### config.mk
export PLATFORM = ihp-sg13g2
export DESIGN_NAME = mvm_acc_bin
export DESIGN_NICKNAME = d
export VERILOG_FILES = /design/src/rtl/dcnn_pkg.sv /design/src/rtl/mvm_sat_add.sv /design/src/rtl/mvm_acc_bin.sv
export SDC_FILE = /design/constraint.sdc
export NUM_CORES = 1
export LEC_CHECK = 0
export BUFFER_PORTS_ARGS = -buffer_cell sg13g2_buf_2
export CAP_MARGIN = 20
export CORE_UTILIZATION = 42
export CTS_CLUSTER_SIZE = 4
export DETAILED_ROUTE_END_ITERATION = 6
export PLACE_DENSITY_LB_ADDON = 0.2
export SETUP_SLACK_MARGIN = 0.2
export SYNTH_ARGS = -nofsm -noshare
export SYNTH_HDL_FRONTEND = slang
export SYNTH_SLANG_ARGS = --single-unit
### constraint.sdc
create_clock -name i_clk_acc -period 3.5 [get_ports i_clk_acc]
set_input_delay 0.7 -clock i_clk_acc [delete_from_list [all_inputs] [get_ports i_clk_acc]]
set_output_delay 0.7 -clock i_clk_acc [all_outputs]
set_load 0.02 [all_outputs]
### src/rtl/dcnn_pkg.sv
// dcnn_pkg: shared defaults, FSM state and lane types for the DCNN datapath
package dcnn_pkg;
  localparam int N_LANE_DEF = 4;
  localparam int IN_W_DEF = 4;
  localparam int ACC_W_DEF = 12;
  localparam int N_TILE_DEF = 4;
  typedef enum logic [1:0] {IDLE, ACC, THR, OUT} acc_state_t;
  typedef logic signed [IN_W_DEF-1:0] lane_in_t;
  typedef logic signed [ACC_W_DEF-1:0] lane_acc_t;
endpackage

### src/rtl/mvm_sat_add.sv
// mvm_sat_add: sign-extend one lane result and add it to its accumulator with saturation
module mvm_sat_add
  import dcnn_pkg::*;
#(
  parameter int IN_W = IN_W_DEF,
  parameter int ACC_W = ACC_W_DEF
) (
  input  logic signed [ACC_W-1:0] i_acc,
  input  logic signed [IN_W-1:0]  i_x,
  output logic signed [ACC_W-1:0] o_sum,
  output logic                    o_sat
);
  logic signed [ACC_W:0] sum;
  always_comb begin
    sum = {i_acc[ACC_W-1], i_acc} + {{(ACC_W+1-IN_W){i_x[IN_W-1]}}, i_x};
    o_sat = sum[ACC_W] ^ sum[ACC_W-1];
    // on overflow the extra sign bit tells which rail to clamp to
    o_sum = o_sat ? {sum[ACC_W], {(ACC_W-1){~sum[ACC_W]}}} : sum[ACC_W-1:0];
  end
endmodule

### src/rtl/mvm_acc_bin.sv
// mvm_acc_bin: accumulate N_TILE MVM tile results per lane, threshold them and hand off a binary vector
module mvm_acc_bin
  import dcnn_pkg::*;
#(
  parameter int N_LANE = N_LANE_DEF,
  parameter int IN_W = IN_W_DEF,
  parameter int ACC_W = ACC_W_DEF,
  parameter int N_TILE = N_TILE_DEF
) (
  input  logic                      i_clk_acc,
  input  logic                      i_rst_acc,
  input  logic                      i_start_acc,
  input  logic                      i_ismvm,
  input  logic [N_LANE*IN_W-1:0]    i_wx_result,
  input  logic [N_LANE*ACC_W-1:0]   i_thresh,
  input  logic                      i_ready,
  output logic                      o_valid,
  output logic [N_LANE-1:0]         o_bin,
  output logic [N_LANE*ACC_W-1:0]   o_acc,
  output logic                      o_busy,
  output logic                      o_ovf
);
  localparam int CW = $clog2(N_TILE + 1);
  acc_state_t state_q, state_d;
  logic ismvm_q, cap, clr, add;
  logic [CW-1:0] tile_q, tile_d;
  logic signed [ACC_W-1:0] acc_q [N_LANE];
  logic signed [ACC_W-1:0] acc_d [N_LANE];
  logic signed [ACC_W-1:0] sum [N_LANE];
  logic [N_LANE-1:0] sat, bin_q, bin_d;
  logic [N_LANE*ACC_W-1:0] acco_q, acco_d;
  logic ovf_q, ovf_d;
  for (genvar k = 0; k < N_LANE; k++) begin : g_lane
    mvm_sat_add #(.IN_W(IN_W), .ACC_W(ACC_W)) u_add (
      .i_acc(acc_q[k]),
      .i_x(i_wx_result[k*IN_W +: IN_W]),
      .o_sum(sum[k]),
      .o_sat(sat[k])
    );
  end
  always_comb begin
    cap = ismvm_q & ~i_ismvm;
    clr = i_start_acc & ((state_q == IDLE) | (state_q == ACC));
    // a restart in ACC takes priority over a coincident capture
    add = cap & (state_q == ACC) & ~i_start_acc;
    ovf_d = ovf_q | (cap & (state_q != ACC)) | (add & (|sat));
    tile_d = clr ? '0 : add ? tile_q + CW'(1) : tile_q;
    bin_d = bin_q;
    acco_d = acco_q;
    for (int k = 0; k < N_LANE; k++) begin
      acc_d[k] = clr ? '0 : add ? sum[k] : acc_q[k];
      bin_d[k] = (state_q == THR) ? (acc_q[k] >= $signed(i_thresh[k*ACC_W +: ACC_W])) : bin_q[k];
      acco_d[k*ACC_W +: ACC_W] = (state_q == THR) ? acc_q[k] : acco_q[k*ACC_W +: ACC_W];
    end
    state_d = clr ? ACC :
              (add && tile_q == CW'(N_TILE - 1)) ? THR :
              (state_q == THR) ? OUT :
              (state_q == OUT && i_ready) ? IDLE : state_q;
  end
  always_ff @(posedge i_clk_acc or posedge i_rst_acc) begin
    if (i_rst_acc) begin
      state_q <= IDLE;
      ismvm_q <= 1'b0;
      tile_q <= '0;
      acc_q <= '{default: '0};
      bin_q <= '0;
      acco_q <= '0;
      ovf_q <= 1'b0;
    end else begin
      state_q <= state_d;
      ismvm_q <= i_ismvm;
      tile_q <= tile_d;
      acc_q <= acc_d;
      bin_q <= bin_d;
      acco_q <= acco_d;
      ovf_q <= ovf_d;
    end
  end
  always_comb begin
    o_valid = state_q == OUT;
    o_busy = (state_q == ACC) | (state_q == THR);
    o_bin = bin_q;
    o_acc = acco_q;
    o_ovf = ovf_q;
  end
endmodule

==> impl_results.md, run 1 <==
* Result of the run: finished with violations
* Violated checks: max-fanout violations
* Power density over the cells at 223 nW/µm²
* Via-to-Cell Ratio at 6.40
* Number of hold-slack violations in the final timing report at 0
* Post-Synthesis Net Count at 969
* # Taps at 0
* CP Launch Point: i_wx_result[13]
* Global route hottest layer: Metal2
* Top flip-flop cell by instance count after synthesis: sg13g2_dfrbpq_1
* DP HPWL at 21900 µm
* Minimum period implied by the final worst setup slack at 1.82 ns
* Final GP Congestion at 0.474
* Type of destination of the critical path: register
* Hold/Removal Path Class: reg -> reg
* Worst-case clock buffer depth at 2
* H-tree level count at 4
* Metal3 capacity usage during global routing at 12.7%
* Number of global-route vias before repair at 6789
* Count of cells along the worst register-to-register path at 8
* Setup fix buffers added after clock tree synthesis at 0
* Metal4 capacity usage during global routing at 0%
* Sequential cell area fraction in the yosys report at 40.0%
* Clock Sink Count at 107
* Average wire length per cell after detail routing at 27.0 µm
* RSZ-0062 raised after global routing: false
* Worst setup path class: in -> reg
* GRT Metal2 Usage at 21.2%
* Insertion delay to the later sink of the worst-skew pair at 0.31 ns
* Final standard cell utilization of the core at 47.1%
* Fmax achieved at 548 MHz
* Static power due to leakage at 1.08 µW
* Placement Rows at 46
* Critical Path Sink: acc_q[0]$_DFFE_PP0P_
* Via Count at 6572
* Worst path required time at 3.67 ns
* Final setup violation count at 0
* Crit-path slowest cell: sg13g2_nand3_1
* Distinct cells, synth at 40
* Cell area after technology mapping at 13100 µm²
* Starting density of the core at 42.7%
* Clock root cell: sg13g2_buf_8
* Wire length of the first global-routing pass at 43600 µm
* Worst slew margin relative to its limit at 85.5%
* Worst setup margin at 1.68 ns
* Biggest fanout along the worst timing path at 6
* CTS Hold Bufs at 0
* Diode count at 0
* Number of max-fanout violations in the final report at 1
* Number of nets in the finished design at 1093
* Wire length reported by the detailed router at 27700 µm
* Average instance area after synthesis at 14.5 µm²
* Overall die height at 212 µm
* Area growth from synthesis to layout at 10.2%
* Setup slack on the worst flop-to-flop path at 1.81 ns
* Die area at 44800 µm²
* DRC violations left at 0
* TritonCTS clock tree: built
* Data arrival time of the critical path at 2.00 ns
* Worst Hold Margin at 0.280 ns
* Post-DRT Antenna Nets at 0
* DRT Pass-1 Iters at 4
* Total global-route track usage at 8.25%
* Source of the worst register-to-register timing path: acc_q[37]$_DFFE_PP0P_
* Post-Syn Instances at 900
* Final Cycle Share at 52.1%
* Total number of yosys warnings at 1
* Drt initial violations at 331
* Endpoint of the lowest-slack register-to-register path: acc_q[45]$_DFFE_PP0P_
* Antenna violations before repair at 0
* Final-layout setup total negative slack at 0 ns
* Worst slew pin tran at 0.365 ns
* Core Footprint at 30600 µm²
* Clock transition at path regs at 0.03 ns
* #FFs+latches synth at 107
* Worst clock skew on the final layout at 0.0104 ns
* TritonCTS Buffers at 17
* Max-cap viol count at 0
* I/O Pins at 124
* Floorplan die width at 212 µm
* Filler cell count at 1904
* Max Slew Vio Count at 0
* Startpoint type of the worst setup path: input pin
* Crit path cell chain: buf_2 -> a22oi_1 -> or3_1 -> a21oi_2 -> nand3_1 -> nor3_2 -> nand2_2 -> buf_1 -> o21ai_1
* Worst IR Drop VDD at 2.58 mV
* Pre-CTS worst setup slack at 1.35 ns
* Count of buffers from port buffering at 123
* Fraction of layout cells with a size suffix above 1 at 17.0%
* Cts repair resizes at 0
* Largest net degree at the start of global routing at 17
* Sum of overflow across all layers after global routing at 0
* Max incr delay on CP at 0.23 ns
## metal layers
| metal | vias up | wire [µm] |
|---|---|---|
| Metal2 | 3017 | 15100 |
| Metal5 | - | 0 |
| Metal1 | 3444 | - |
| Metal3 | 111 | 12000 |
| Metal4 | 0 | 568 |
## state kept, by name (all words and copies together), names as in the netlist
signal,flops
o_bin,4
o_acc,48
tile_q,3
o_ovf,1
ismvm_q,1
acc_q,48
state_q,2
## final cells by class
| type | instances | area, µm² | area share (%) |
|---|---|---|---|
| flip-flops and latches | 107 | 5240 | 36.3 |
| clock inverters | 5 | 27.2 | 0.189 |
| multi-input cells | 663 | 6560 | 45.5 |
| inverters | 51 | 279 | 1.94 |
| clock buffers | 17 | 749 | 5.20 |
| repair buffers | 184 | 1560 | 10.8 |
## placed cells by master, fill, tap and decap left out
cell and instances:
sg13g2_mux2_1 21, sg13g2_mux2_2 2, sg13g2_inv_2 1, sg13g2_or4_1 4, sg13g2_xor2_1 6, sg13g2_nor2_1 54
sg13g2_or2_1 7, sg13g2_or2_2 1, sg13g2_dfrbpq_1 107, sg13g2_buf_2 124, sg13g2_nor3_1 38, sg13g2_buf_16 16
sg13g2_and4_1 5, sg13g2_nor4_1 12, sg13g2_or3_2 2, sg13g2_buf_8 1, sg13g2_nand2_1 98, sg13g2_nand3b_1 4
sg13g2_a21oi_1 61, sg13g2_and2_1 19, sg13g2_o21ai_1 136, sg13g2_a21oi_2 2, sg13g2_xnor2_1 16, sg13g2_nor2_2 7
sg13g2_nand2_2 4, sg13g2_a22oi_1 33, sg13g2_nor2b_2 3, sg13g2_or3_1 6, sg13g2_nand2b_1 28, sg13g2_nand3_1 20
sg13g2_buf_1 60, sg13g2_nor4_2 6, sg13g2_inv_1 55, sg13g2_nor2b_1 22, sg13g2_a221oi_1 12, sg13g2_a21o_1 10
sg13g2_nand4_1 8, sg13g2_and3_1 10, sg13g2_nor3_2 6
## how the worst min path moves through the flow
| stage | start | end | slack, ns | depth (start not counted) |
|---|---|---|---|---|
| 2_1_floorplan | tile_q[0]$_DFFE_PP0P_ | tile_q[0]$_DFFE_PP0P_ | 0.27 | 1 |
| 5_1_grt | o_acc[20]$_DFFE_PP0P_ | o_acc[20]$_DFFE_PP0P_ | 0.29 | 2 |
| 6_report | o_acc[20]$_DFFE_PP0P_ | o_acc[20]$_DFFE_PP0P_ | 0.28 | 2 |
| 4_1_cts | o_acc[16]$_DFFE_PP0P_ | o_acc[16]$_DFFE_PP0P_ | 0.28 | 2 |
| 3_3_place_gp | o_acc[18]$_DFFE_PP0P_ | o_acc[18]$_DFFE_PP0P_ | 0.27 | 2 |
| 3_5_place_dp | o_acc[28]$_DFFE_PP0P_ | o_acc[28]$_DFFE_PP0P_ | 0.28 | 2 |
## power by group
group	internal [µW]	switching (µW)	total [µW]
logic	159	236	395
clock network	689	367	1060
registers	1720	43.2	1760
## logic make-up after synthesis
group,Yosys count,share of synthesized area [%]
mux,23,3.22
xor+xnor,22,2.44
flops,107,40.0
compound gates,254,18.9
simple gates,364,25.6
buf+inv,130,9.83
## synthesized netlist by cell type (3+ instances only)
master,n,area [µm²]
sg13g2_and4_1,5,72.6
sg13g2_nand3b_1,4,50.8
sg13g2_xnor2_1,16,232
sg13g2_nor4_2,6,131
sg13g2_buf_4,19,276
sg13g2_nand2b_1,28,254
sg13g2_nand2_2,4,43.5
sg13g2_a21oi_1,61,553
sg13g2_nor3_2,6,98.0
sg13g2_dfrbpq_1,107,5240
sg13g2_nor2_1,54,392
sg13g2_nand4_1,8,87.1
sg13g2_a22oi_1,33,358
sg13g2_nor2_2,7,76.2
sg13g2_and3_1,10,127
sg13g2_or4_1,4,58.1
sg13g2_xor2_1,6,87.1
sg13g2_nor2b_2,3,38.1
sg13g2_or3_1,6,76.2
sg13g2_or2_1,7,63.5
sg13g2_nand2_1,98,711
sg13g2_buf_1,29,210
sg13g2_and2_1,19,172
sg13g2_buf_8,14,330
sg13g2_o21ai_1,136,1230
sg13g2_mux2_1,21,381
sg13g2_a221oi_1,12,174
sg13g2_nor2b_1,22,200
sg13g2_nand3_1,20,181
sg13g2_buf_2,16,145
sg13g2_a21o_1,10,127
sg13g2_nor3_1,38,345
sg13g2_nor4_1,12,131
sg13g2_inv_1,50,272
## per-stage QoR
step	total power, µW	area, µm²	instances
finish	3210	14400	1027
global route	3330	14400	1027
CTS	3230	14400	1027
detailed placement	2170	13600	1005
global placement	2170	13600	1005
floorplan	2090	13100	900
## worst max-delay path: cells and delay by family
| family | cells | cell delay [ns] |
|---|---|---|
| buffers and inverters | 2 | 0.24 |
| AOI/OAI and AO/OA | 3 | 0.32 |
| and+or+nand+nor | 4 | 0.74 |
Power figures use the tool's default switching activity.
==> run 2, diff against run 1 <==
==> constraint.sdc (replaced) <==
create_clock -name i_clk_acc -period 1.65 [get_ports i_clk_acc]
set_input_delay 0.33 -clock i_clk_acc [delete_from_list [all_inputs] [get_ports i_clk_acc]]
set_output_delay 0.33 -clock i_clk_acc [all_outputs]
set_load 0.02 [all_outputs]
==> run 2 against run 1 <==
Compared with the run above: the run still ends with max-fanout violations unresolved; clock skew grew 0.00094 ns; worst hold slack got worse by 0.14 ns; utilization up 1.6 points; critical path depth shrank 1; non-clock buffer count increased by 48; sequential share of layout area shrank 1.1 points; register-to-register slack worse by 1.5 ns; via count grew 2.9%; die area unchanged; cell count is 4.7% higher; setup slack lost 1.4 ns; critical endpoint is now acc_q[24]$_DFFE_PP0P_; largest cell class unchanged.
==> impl_results.md, run 2 (synthesis gave the netlist of run 1 again) <==
* Clock transition at path regs at 0.03 ns (about the same)
* Worst slew margin relative to its limit at 88.4% (+3.0 points)
* Die area at 44800 µm² (unchanged)
* Switching power as a share of total power at 20.1% (about the same)
* Clock Sink Count at 107 (unchanged)
* Share of power burned in the clock network at 32.7% (-0.2 points)
* Post-route total power at 6860 µW (+110%)
* Biggest fanout along the worst timing path at 8 (+2)
* Part of the power in combinational logic at 12.9% (+0.6 points)
* Wire length of the first global-routing pass at 43500 µm (-0.15%)
* Final setup violation count at 0 (unchanged)
* # Taps at 0 (unchanged)
* Antenna violations before repair at 0 (unchanged)
* DP HPWL at 22100 µm (+1.2%)
* Worst setup path class: reg -> reg
* Static power due to leakage at 1.05 µW (-2.6%)
* Minimum period implied by the final worst setup slack at 1.36 ns
* Worst slew pin tran at 0.290 ns (-0.0744 ns)
* I/O Pins at 124 (unchanged)
* Result of the run: finished with violations
* Power density over the cells at 460 nW/µm² (+110%)
* Most common cell after layout, fill and taps aside: sg13g2_buf_2
* Number of max-fanout violations in the final report at 1 (unchanged)
* Fraction of layout cells with a size suffix above 1 at 19.9% (+2.9 points)
* H-tree level count at 4 (unchanged)
* Core Footprint at 30600 µm² (unchanged)
* Max Slew Vio Count at 0 (unchanged)
* Number of nets in the finished design at 1141 (+4.4%)
* TritonCTS Buffers at 17 (unchanged)
* Most frequent cells in the layout: 139 x sg13g2_buf_2, 136 x sg13g2_o21ai_1, 100 x sg13g2_dfrbpq_1, 96 x sg13g2_nand2_1, 87 x sg13g2_buf_1
* Metal3 wirelength from detailed routing at 12400 µm (+2.9%)
* Metal4 wire len at 533 µm (-6.2%)
* Worst IR Drop VDD at 9.32 mV (+260%)
* CTS Hold Bufs at 0 (unchanged)
* Via-to-Cell Ratio at 6.29 (-1.7%)
* Clock root cell: sg13g2_buf_8
* Sum of overflow across all layers after global routing at 0 (unchanged)
* Worst-case clock buffer depth at 2 (unchanged)
* Drt initial violations at 291 (-12%)
* Final Cycle Share at 82.3%
* DRT Pass-1 Iters at 4 (unchanged)
* DRT Metal2 WL at 15100 µm (+0.39%)
* Worst clock skew on the final layout at 0.0113 ns (+0.000937 ns)
* Total global-route track usage at 8.27% (+0.020 points)
* Floorplan die width at 212 µm (unchanged)
* Internal Power at 5480 µW (+110%)
* Final-layout setup total negative slack at 0 ns (unchanged)
* Overall die height at 212 µm (unchanged)
* Diode count at 0 (unchanged)
* Starting density of the core at 42.7% (unchanged)
* Violated checks: max-fanout violations
* Part of the total power dissipated in sequential elements at 54.4% (-0.4 points)
* Filler cell count at 1897 (-0.37%)
* Worst path required time at 1.82 ns (-1.85 ns)
* Hold/Removal Path Class: in -> reg
* Insertion delay to the later sink of the worst-skew pair at 0.31 ns (about the same)
* Final GP Congestion at 0.485 (+2.2%)
* Count of buffers from port buffering at 123 (unchanged)
* Type of destination of the critical path: register
* Net load switching power at 1380 µW (+110%)
* DRC violations left at 0 (unchanged)
* Number of hold-slack violations in the final timing report at 0 (unchanged)
* Startpoint type of the worst setup path: register
* Largest net degree at the start of global routing at 17 (unchanged)
* Data arrival time of the critical path at 1.53 ns (-0.47 ns)
* Post-DRT Antenna Nets at 0 (unchanged)
* Via Count at 6760 (+2.9%)
* Placement Rows at 46 (unchanged)
* Average wire length per cell after detail routing at 26.1 µm (-3.2%)
* Max-cap viol count at 0 (unchanged)
* Fmax achieved at 736 MHz
* Area growth from synthesis to layout at 13.9%
* Setup slack on the worst flop-to-flop path at 0.29 ns (-1.52 ns)
* RSZ-0062 raised after global routing: false
* Wire length reported by the detailed router at 28100 µm (+1.4%)
* TritonCTS clock tree: built
* Number of global-route vias before repair at 6798 (+0.13%)
run 2: cell count changes in the layout (fill, tap and decap cells not counted), sizes merged:
| cell | change |
|---|---|
| buf | +48 |
run 2: timing repair:
action                                  CTS  global route
pin swaps                                 0            13
endpoints found under the hold margin     0             0
gates resized for setup                   1            25
gates cloned                              0             0
setup buffers                             0            12
endpoints found under the setup margin    3            37
run 2: per-layer routing:
layer	vias to the layer above	part of all wire, %	track usage, %
Metal1	3540	-	-
Metal2	3111	54	20.6
Metal3	107	44	13.2
Metal4	2	1.9	0
Metal5	-	0.025	0
run 2: power groups by stage:
stage / clock, µW / combinational [µW] / sequential, µW
2_1_floorplan: 0 / 709 / 3710
3_3_place_gp: 0 / 857 / 3760
3_5_place_dp: 0 / 863 / 3760
4_1_cts: 2300 / 869 / 3730
5_1_grt: 2390 / 986 / 3740
6_report: 2240 / 887 / 3730
run 2: area by class of cell:
type / instances / area [µm²] / area share, %
multi-input cells: 663 / 6610 / 44.3
flip-flops and latches: 107 / 5250 / 35.2
repair buffers: 232 / 1990 / 13.3
clock buffers: 17 / 749 / 5.02
inverters: 51 / 285 / 1.91
clock inverters: 5 / 27.2 / 0.182
run 2: final timing paths:
kind	start	end	cells after the start
worst max-delay path	acc_q[28]$_DFFE_PP0P_	acc_q[24]$_DFFE_PP0P_	8
worst min-delay path	i_ismvm	ismvm_q$_DFF_PP0_	1
worst max register to register	acc_q[28]$_DFFE_PP0P_	acc_q[24]$_DFFE_PP0P_	8
worst min register to register	o_acc[23]$_DFFE_PP0P_	o_acc[23]$_DFFE_PP0P_	2
max in group asynchronous	i_rst_acc	acc_q[12]$_DFFE_PP0P_	4
min in group asynchronous	i_rst_acc	o_acc[4]$_DFFE_PP0P_	2
run 2: critical path, stage by stage, from the launching register on:
cell	delay [ns]
sg13g2_dfrbpq_1	0.22
sg13g2_and3_1	0.15
sg13g2_and2_1	0.10
sg13g2_and4_2	0.22
sg13g2_nand3_1	0.14
sg13g2_nor3_2	0.12
sg13g2_buf_4	0.15
sg13g2_a21oi_1	0.04
sg13g2_o21ai_1	0.08
run 2: per-stage QoR:
stage / worst slack [ns] / hold WS, ns / instance area [µm²] / std cells / util [%]
after CTS: 0.215 / 0.126 / 14700 / 1063 / 48.1
after global routing: 0.193 / 0.124 / 14900 / 1075 / 48.7
after global placement: 0.0711 / 0.271 / 14000 / 1041 / 45.6
after floorplan: 0.273 / 0.270 / 13100 / 900 / -
after detailed placement: 0.0345 / 0.276 / 14000 / 1041 / 45.6
final: 0.291 / 0.143 / 14900 / 1075 / 48.7
==> run 3, diff against run 2 <==
==> constraint.sdc (replaced) <==
create_clock -name i_clk_acc -period 1.3 [get_ports i_clk_acc]
set_input_delay 0.26 -clock i_clk_acc [delete_from_list [all_inputs] [get_ports i_clk_acc]]
set_output_delay 0.26 -clock i_clk_acc [all_outputs]
set_load 0.02 [all_outputs]
==> run 3 against run 2 <==
Compared with the run above: the run ends with max-fanout violations, negative setup slack unresolved; combinational power is 66% higher; critical endpoint is now acc_q[41]$_DFFE_PP0P_; die area is the same; maximum frequency increased by 0.95%; sequential power increased by 27%; clock skew shrank 0.0061 ns; first-iteration DRC count rose by 38%; largest power group unchanged; critical path type unchanged; cell area increased by 14%.
==> impl_results.md, run 3 (synthesis gave the netlist of run 1 again) <==
* Cell depth of the worst hold path at 1 (unchanged)
* Result of the run: finished with violations
* Worst slew pin tran at 0.231 ns (-0.0591 ns)
* Biggest fanout along the worst timing path at 4 (-4)
* RSZ-0062 raised after global routing: true
* Worst path required time at 1.49 ns (-0.33 ns)
* Final setup violation count at 12 (+12)
* Part of the power in combinational logic at 16.0% (+3.1 points)
* Part of the total power dissipated in sequential elements at 51.6% (-2.8 points)
* Max Slew Vio Count at 0 (unchanged)
* Crit path cell chain: a22oi_1 -> buf_1 -> o21ai_1 -> and3_1 -> and2_2 -> buf_2 -> a22oi_1 -> o21ai_1 -> a21o_1
* Post-DRT Antenna Nets at 0 (unchanged)
* Overall die height at 212 µm (unchanged)
* CP Launch Point: acc_q[37]$_DFFE_PP0P_
* Number of global-route vias before repair at 7320 (+7.7%)
* Type of destination of the critical path: register
* Power density over the cells at 537 nW/µm² (+17%)
* Max incr delay on CP at 0.20 ns (-0.02 ns)
* Placement Rows at 46 (unchanged)
* DRT Pass-1 Iters at 4 (unchanged)
* Worst slew margin relative to its limit at 90.8% (+2.4 points)
* Worst setup path class: reg -> reg
* Most frequent cells in the layout: 190 x sg13g2_buf_1, 168 x sg13g2_buf_2, 136 x sg13g2_o21ai_1, 91 x sg13g2_nand2_1, 88 x sg13g2_dfrbpq_1
* # Taps at 0 (unchanged)
* Most common cell after layout, fill and taps aside: sg13g2_buf_1
* DP HPWL at 23700 µm (+6.9%)
* Count of cells along the worst register-to-register path at 9 (+1)
* Worst IR Drop VDD at 8.59 mV (-7.7%)
* Final standard cell utilization of the core at 55.7% (+7.0 points)
* Endpoint of the lowest-slack register-to-register path: acc_q[41]$_DFFE_PP0P_
* Count of buffers from port buffering at 123 (unchanged)
* I/O Pins at 124 (unchanged)
* Wire length of the first global-routing pass at 47900 µm (+10%)
* Placed cell areas at 15000 µm² (+7.3%)
* Number of hold-slack violations in the final timing report at 0 (unchanged)
* Critical hold path startpoint: i_ismvm
* Worst hold endpoint: ismvm_q$_DFF_PP0_
* Insertion delay to the later sink of the worst-skew pair at 0.31 ns (about the same)
* CP Buf/Inv Count at 2 (+1)
* Drt initial violations at 403 (+38%)
* Fmax achieved at 743 MHz (+0.95%)
* Violated checks: max-fanout violations, negative setup slack
* Largest net degree at the start of global routing at 17 (unchanged)
* Area growth from synthesis to layout at 30.4%
* Source of the worst register-to-register timing path: acc_q[37]$_DFFE_PP0P_
* Number of nets in the finished design at 1299 (+14%)
* Sum of overflow across all layers after global routing at 0 (unchanged)
* TritonCTS clock tree: built
* Number of max-fanout violations in the final report at 1 (unchanged)
* DRC violations left at 0 (unchanged)
* Final GP Congestion at 0.498 (+2.8%)
* Post-route total power at 9160 µW (+33%)
* Max-cap viol count at 0 (unchanged)
* Data arrival time of the critical path at 1.54 ns (about the same)
* CTS Hold Bufs at 0 (unchanged)
* Static power due to leakage at 0.952 µW (-9.3%)
* Final Cycle Share at 104% (+21 points)
* Die area at 44800 µm² (unchanged)
* Crit-path slowest cell: sg13g2_dfrbpq_2
* Via-to-Cell Ratio at 5.91 (-6.0%)
* TritonCTS Buffers at 17 (unchanged)
* Setup slack on the worst flop-to-flop path at -0.05 ns (-0.34 ns)
* Worst clock skew on the final layout at 0.00516 ns (-0.00614 ns)
* Share of power burned in the clock network at 32.4% (-0.3 points)
* Clock Sink Count at 107 (unchanged)
* Critical path's top delay family: compound AO/OA/AOI/OAI gates
* Internal Power at 7250 µW (+32%)
* Minimum period implied by the final worst setup slack at 1.35 ns (-0.0128 ns)
* Starting density of the core at 42.7% (unchanged)
* Floorplan die width at 212 µm (unchanged)
* Diode count at 0 (unchanged)
* Wire length reported by the detailed router at 30900 µm (+10%)
* Final-layout setup total negative slack at -0.336 ns (-0.336 ns)
* Antenna violations before repair at 0 (unchanged)
* H-tree level count at 4 (unchanged)
* Startpoint type of the worst setup path: register
* Total global-route track usage at 9.14% (+0.87 points)
* Clock transition at path regs at 0.03 ns (about the same)
* Switching power as a share of total power at 20.9% (+0.73 points)
* Fraction of layout cells with a size suffix above 1 at 29.1% (+9.2 points)
* Net load switching power at 1910 µW (+38%)
* Hold/Removal Path Class: in -> reg
* Worst setup margin at -0.0458 ns (-0.337 ns)
* Final standard cell area without fillers at 17100 µm² (+14%)
* Average wire length per cell after detail routing at 24.9 µm (-4.7%)
* Worst-case clock buffer depth at 2 (unchanged)
* Clock root cell: sg13g2_buf_8
* Core Footprint at 30600 µm² (unchanged)
* Via Count at 7345 (+8.7%)
## run 3: cell types whose count changed in the layout (fill, tap and decap cells not counted), moves of 7 or more
cell             change
sg13g2_a21oi_1      -26
sg13g2_a21oi_2      +26
sg13g2_and2_1        -8
sg13g2_and2_2        +8
sg13g2_buf_1       +103
sg13g2_buf_2        +29
sg13g2_buf_4        +12
sg13g2_buf_8        +24
sg13g2_dfrbpq_1     -12
sg13g2_dfrbpq_2     +12
sg13g2_nor3_1       -12
sg13g2_nor3_2       +12
sg13g2_nor4_1        -7
sg13g2_nor4_2        +7
## run 3: per-layer routing
layer / vias to the layer above / share of wire [%] / wire [µm] / GRT usage, %
Metal1: 3878 / - / - / -
Metal2: 3352 / 54 / 16600 / 22.3
Metal3: 113 / 44 / 13700 / 14.9
Metal4: 2 / 1.9 / 581 / 0.0494
Metal5: - / 0.14 / 44 / 0
## run 3: area by class of cell
class	count	area, µm²
inverters	51	288
clock inverters	5	27.2
clock buffers	27	822
repair buffers	390	3670
flip-flops and latches	107	5280
fillers	1765	13600
multi-input cells	663	6990
## run 3: metrics by stage
stage | setup slack (ns) | std cells | hold WS, ns
after floorplan | 0.0266 | 900 | 0.270
after detailed placement | -0.165 | 1152 | 0.276
after CTS | -0.00462 | 1226 | 0.0553
after global routing | -0.122 | 1243 | 0.0458
final | -0.0458 | 1243 | 0.0665
after global placement | -0.136 | 1152 | 0.270
## run 3: worst reg2reg max path, stage by stage (launching register included)
cell	delay (ns)
sg13g2_dfrbpq_2	0.20
sg13g2_a22oi_1	0.13
sg13g2_buf_1	0.10
sg13g2_o21ai_1	0.11
sg13g2_and3_1	0.16
sg13g2_and2_2	0.12
sg13g2_buf_2	0.08
sg13g2_a22oi_1	0.07
sg13g2_o21ai_1	0.12
sg13g2_a21o_1	0.12
## run 3: worst max-delay path by stage
stage / to / slack, ns / depth (start not counted)
after floorplan: acc_q[32]$_DFFE_PP0P_ / 0.03 / 9
after CTS: acc_q[41]$_DFFE_PP0P_ / -0.005 / 9
final: acc_q[41]$_DFFE_PP0P_ / -0.05 / 9
after global placement: acc_q[40]$_DFFE_PP0P_ / -0.14 / 10
after global routing: o_ovf$_DFF_PP0_ / -0.12 / 10
after detailed placement: acc_q[41]$_DFFE_PP0P_ / -0.17 / 9
## run 3: timing repair
action / CTS / global route
endpoints found under the setup margin: 76 / 87
gates resized for setup: 112 / 51
gates cloned: 0 / 0
setup buffers: 42 / 17
pin swaps: 79 / 59
## run 3: power by group through the flow
stage | clock, µW | combinational [µW] | sequential (µW)
5_1_grt | 3170 | 1610 | 4730
3_3_place_gp | 0 | 1270 | 4750
3_5_place_dp | 0 | 1280 | 4750
2_1_floorplan | 0 | 929 | 4710
6_report | 2970 | 1470 | 4720
4_1_cts | 3040 | 1390 | 4720
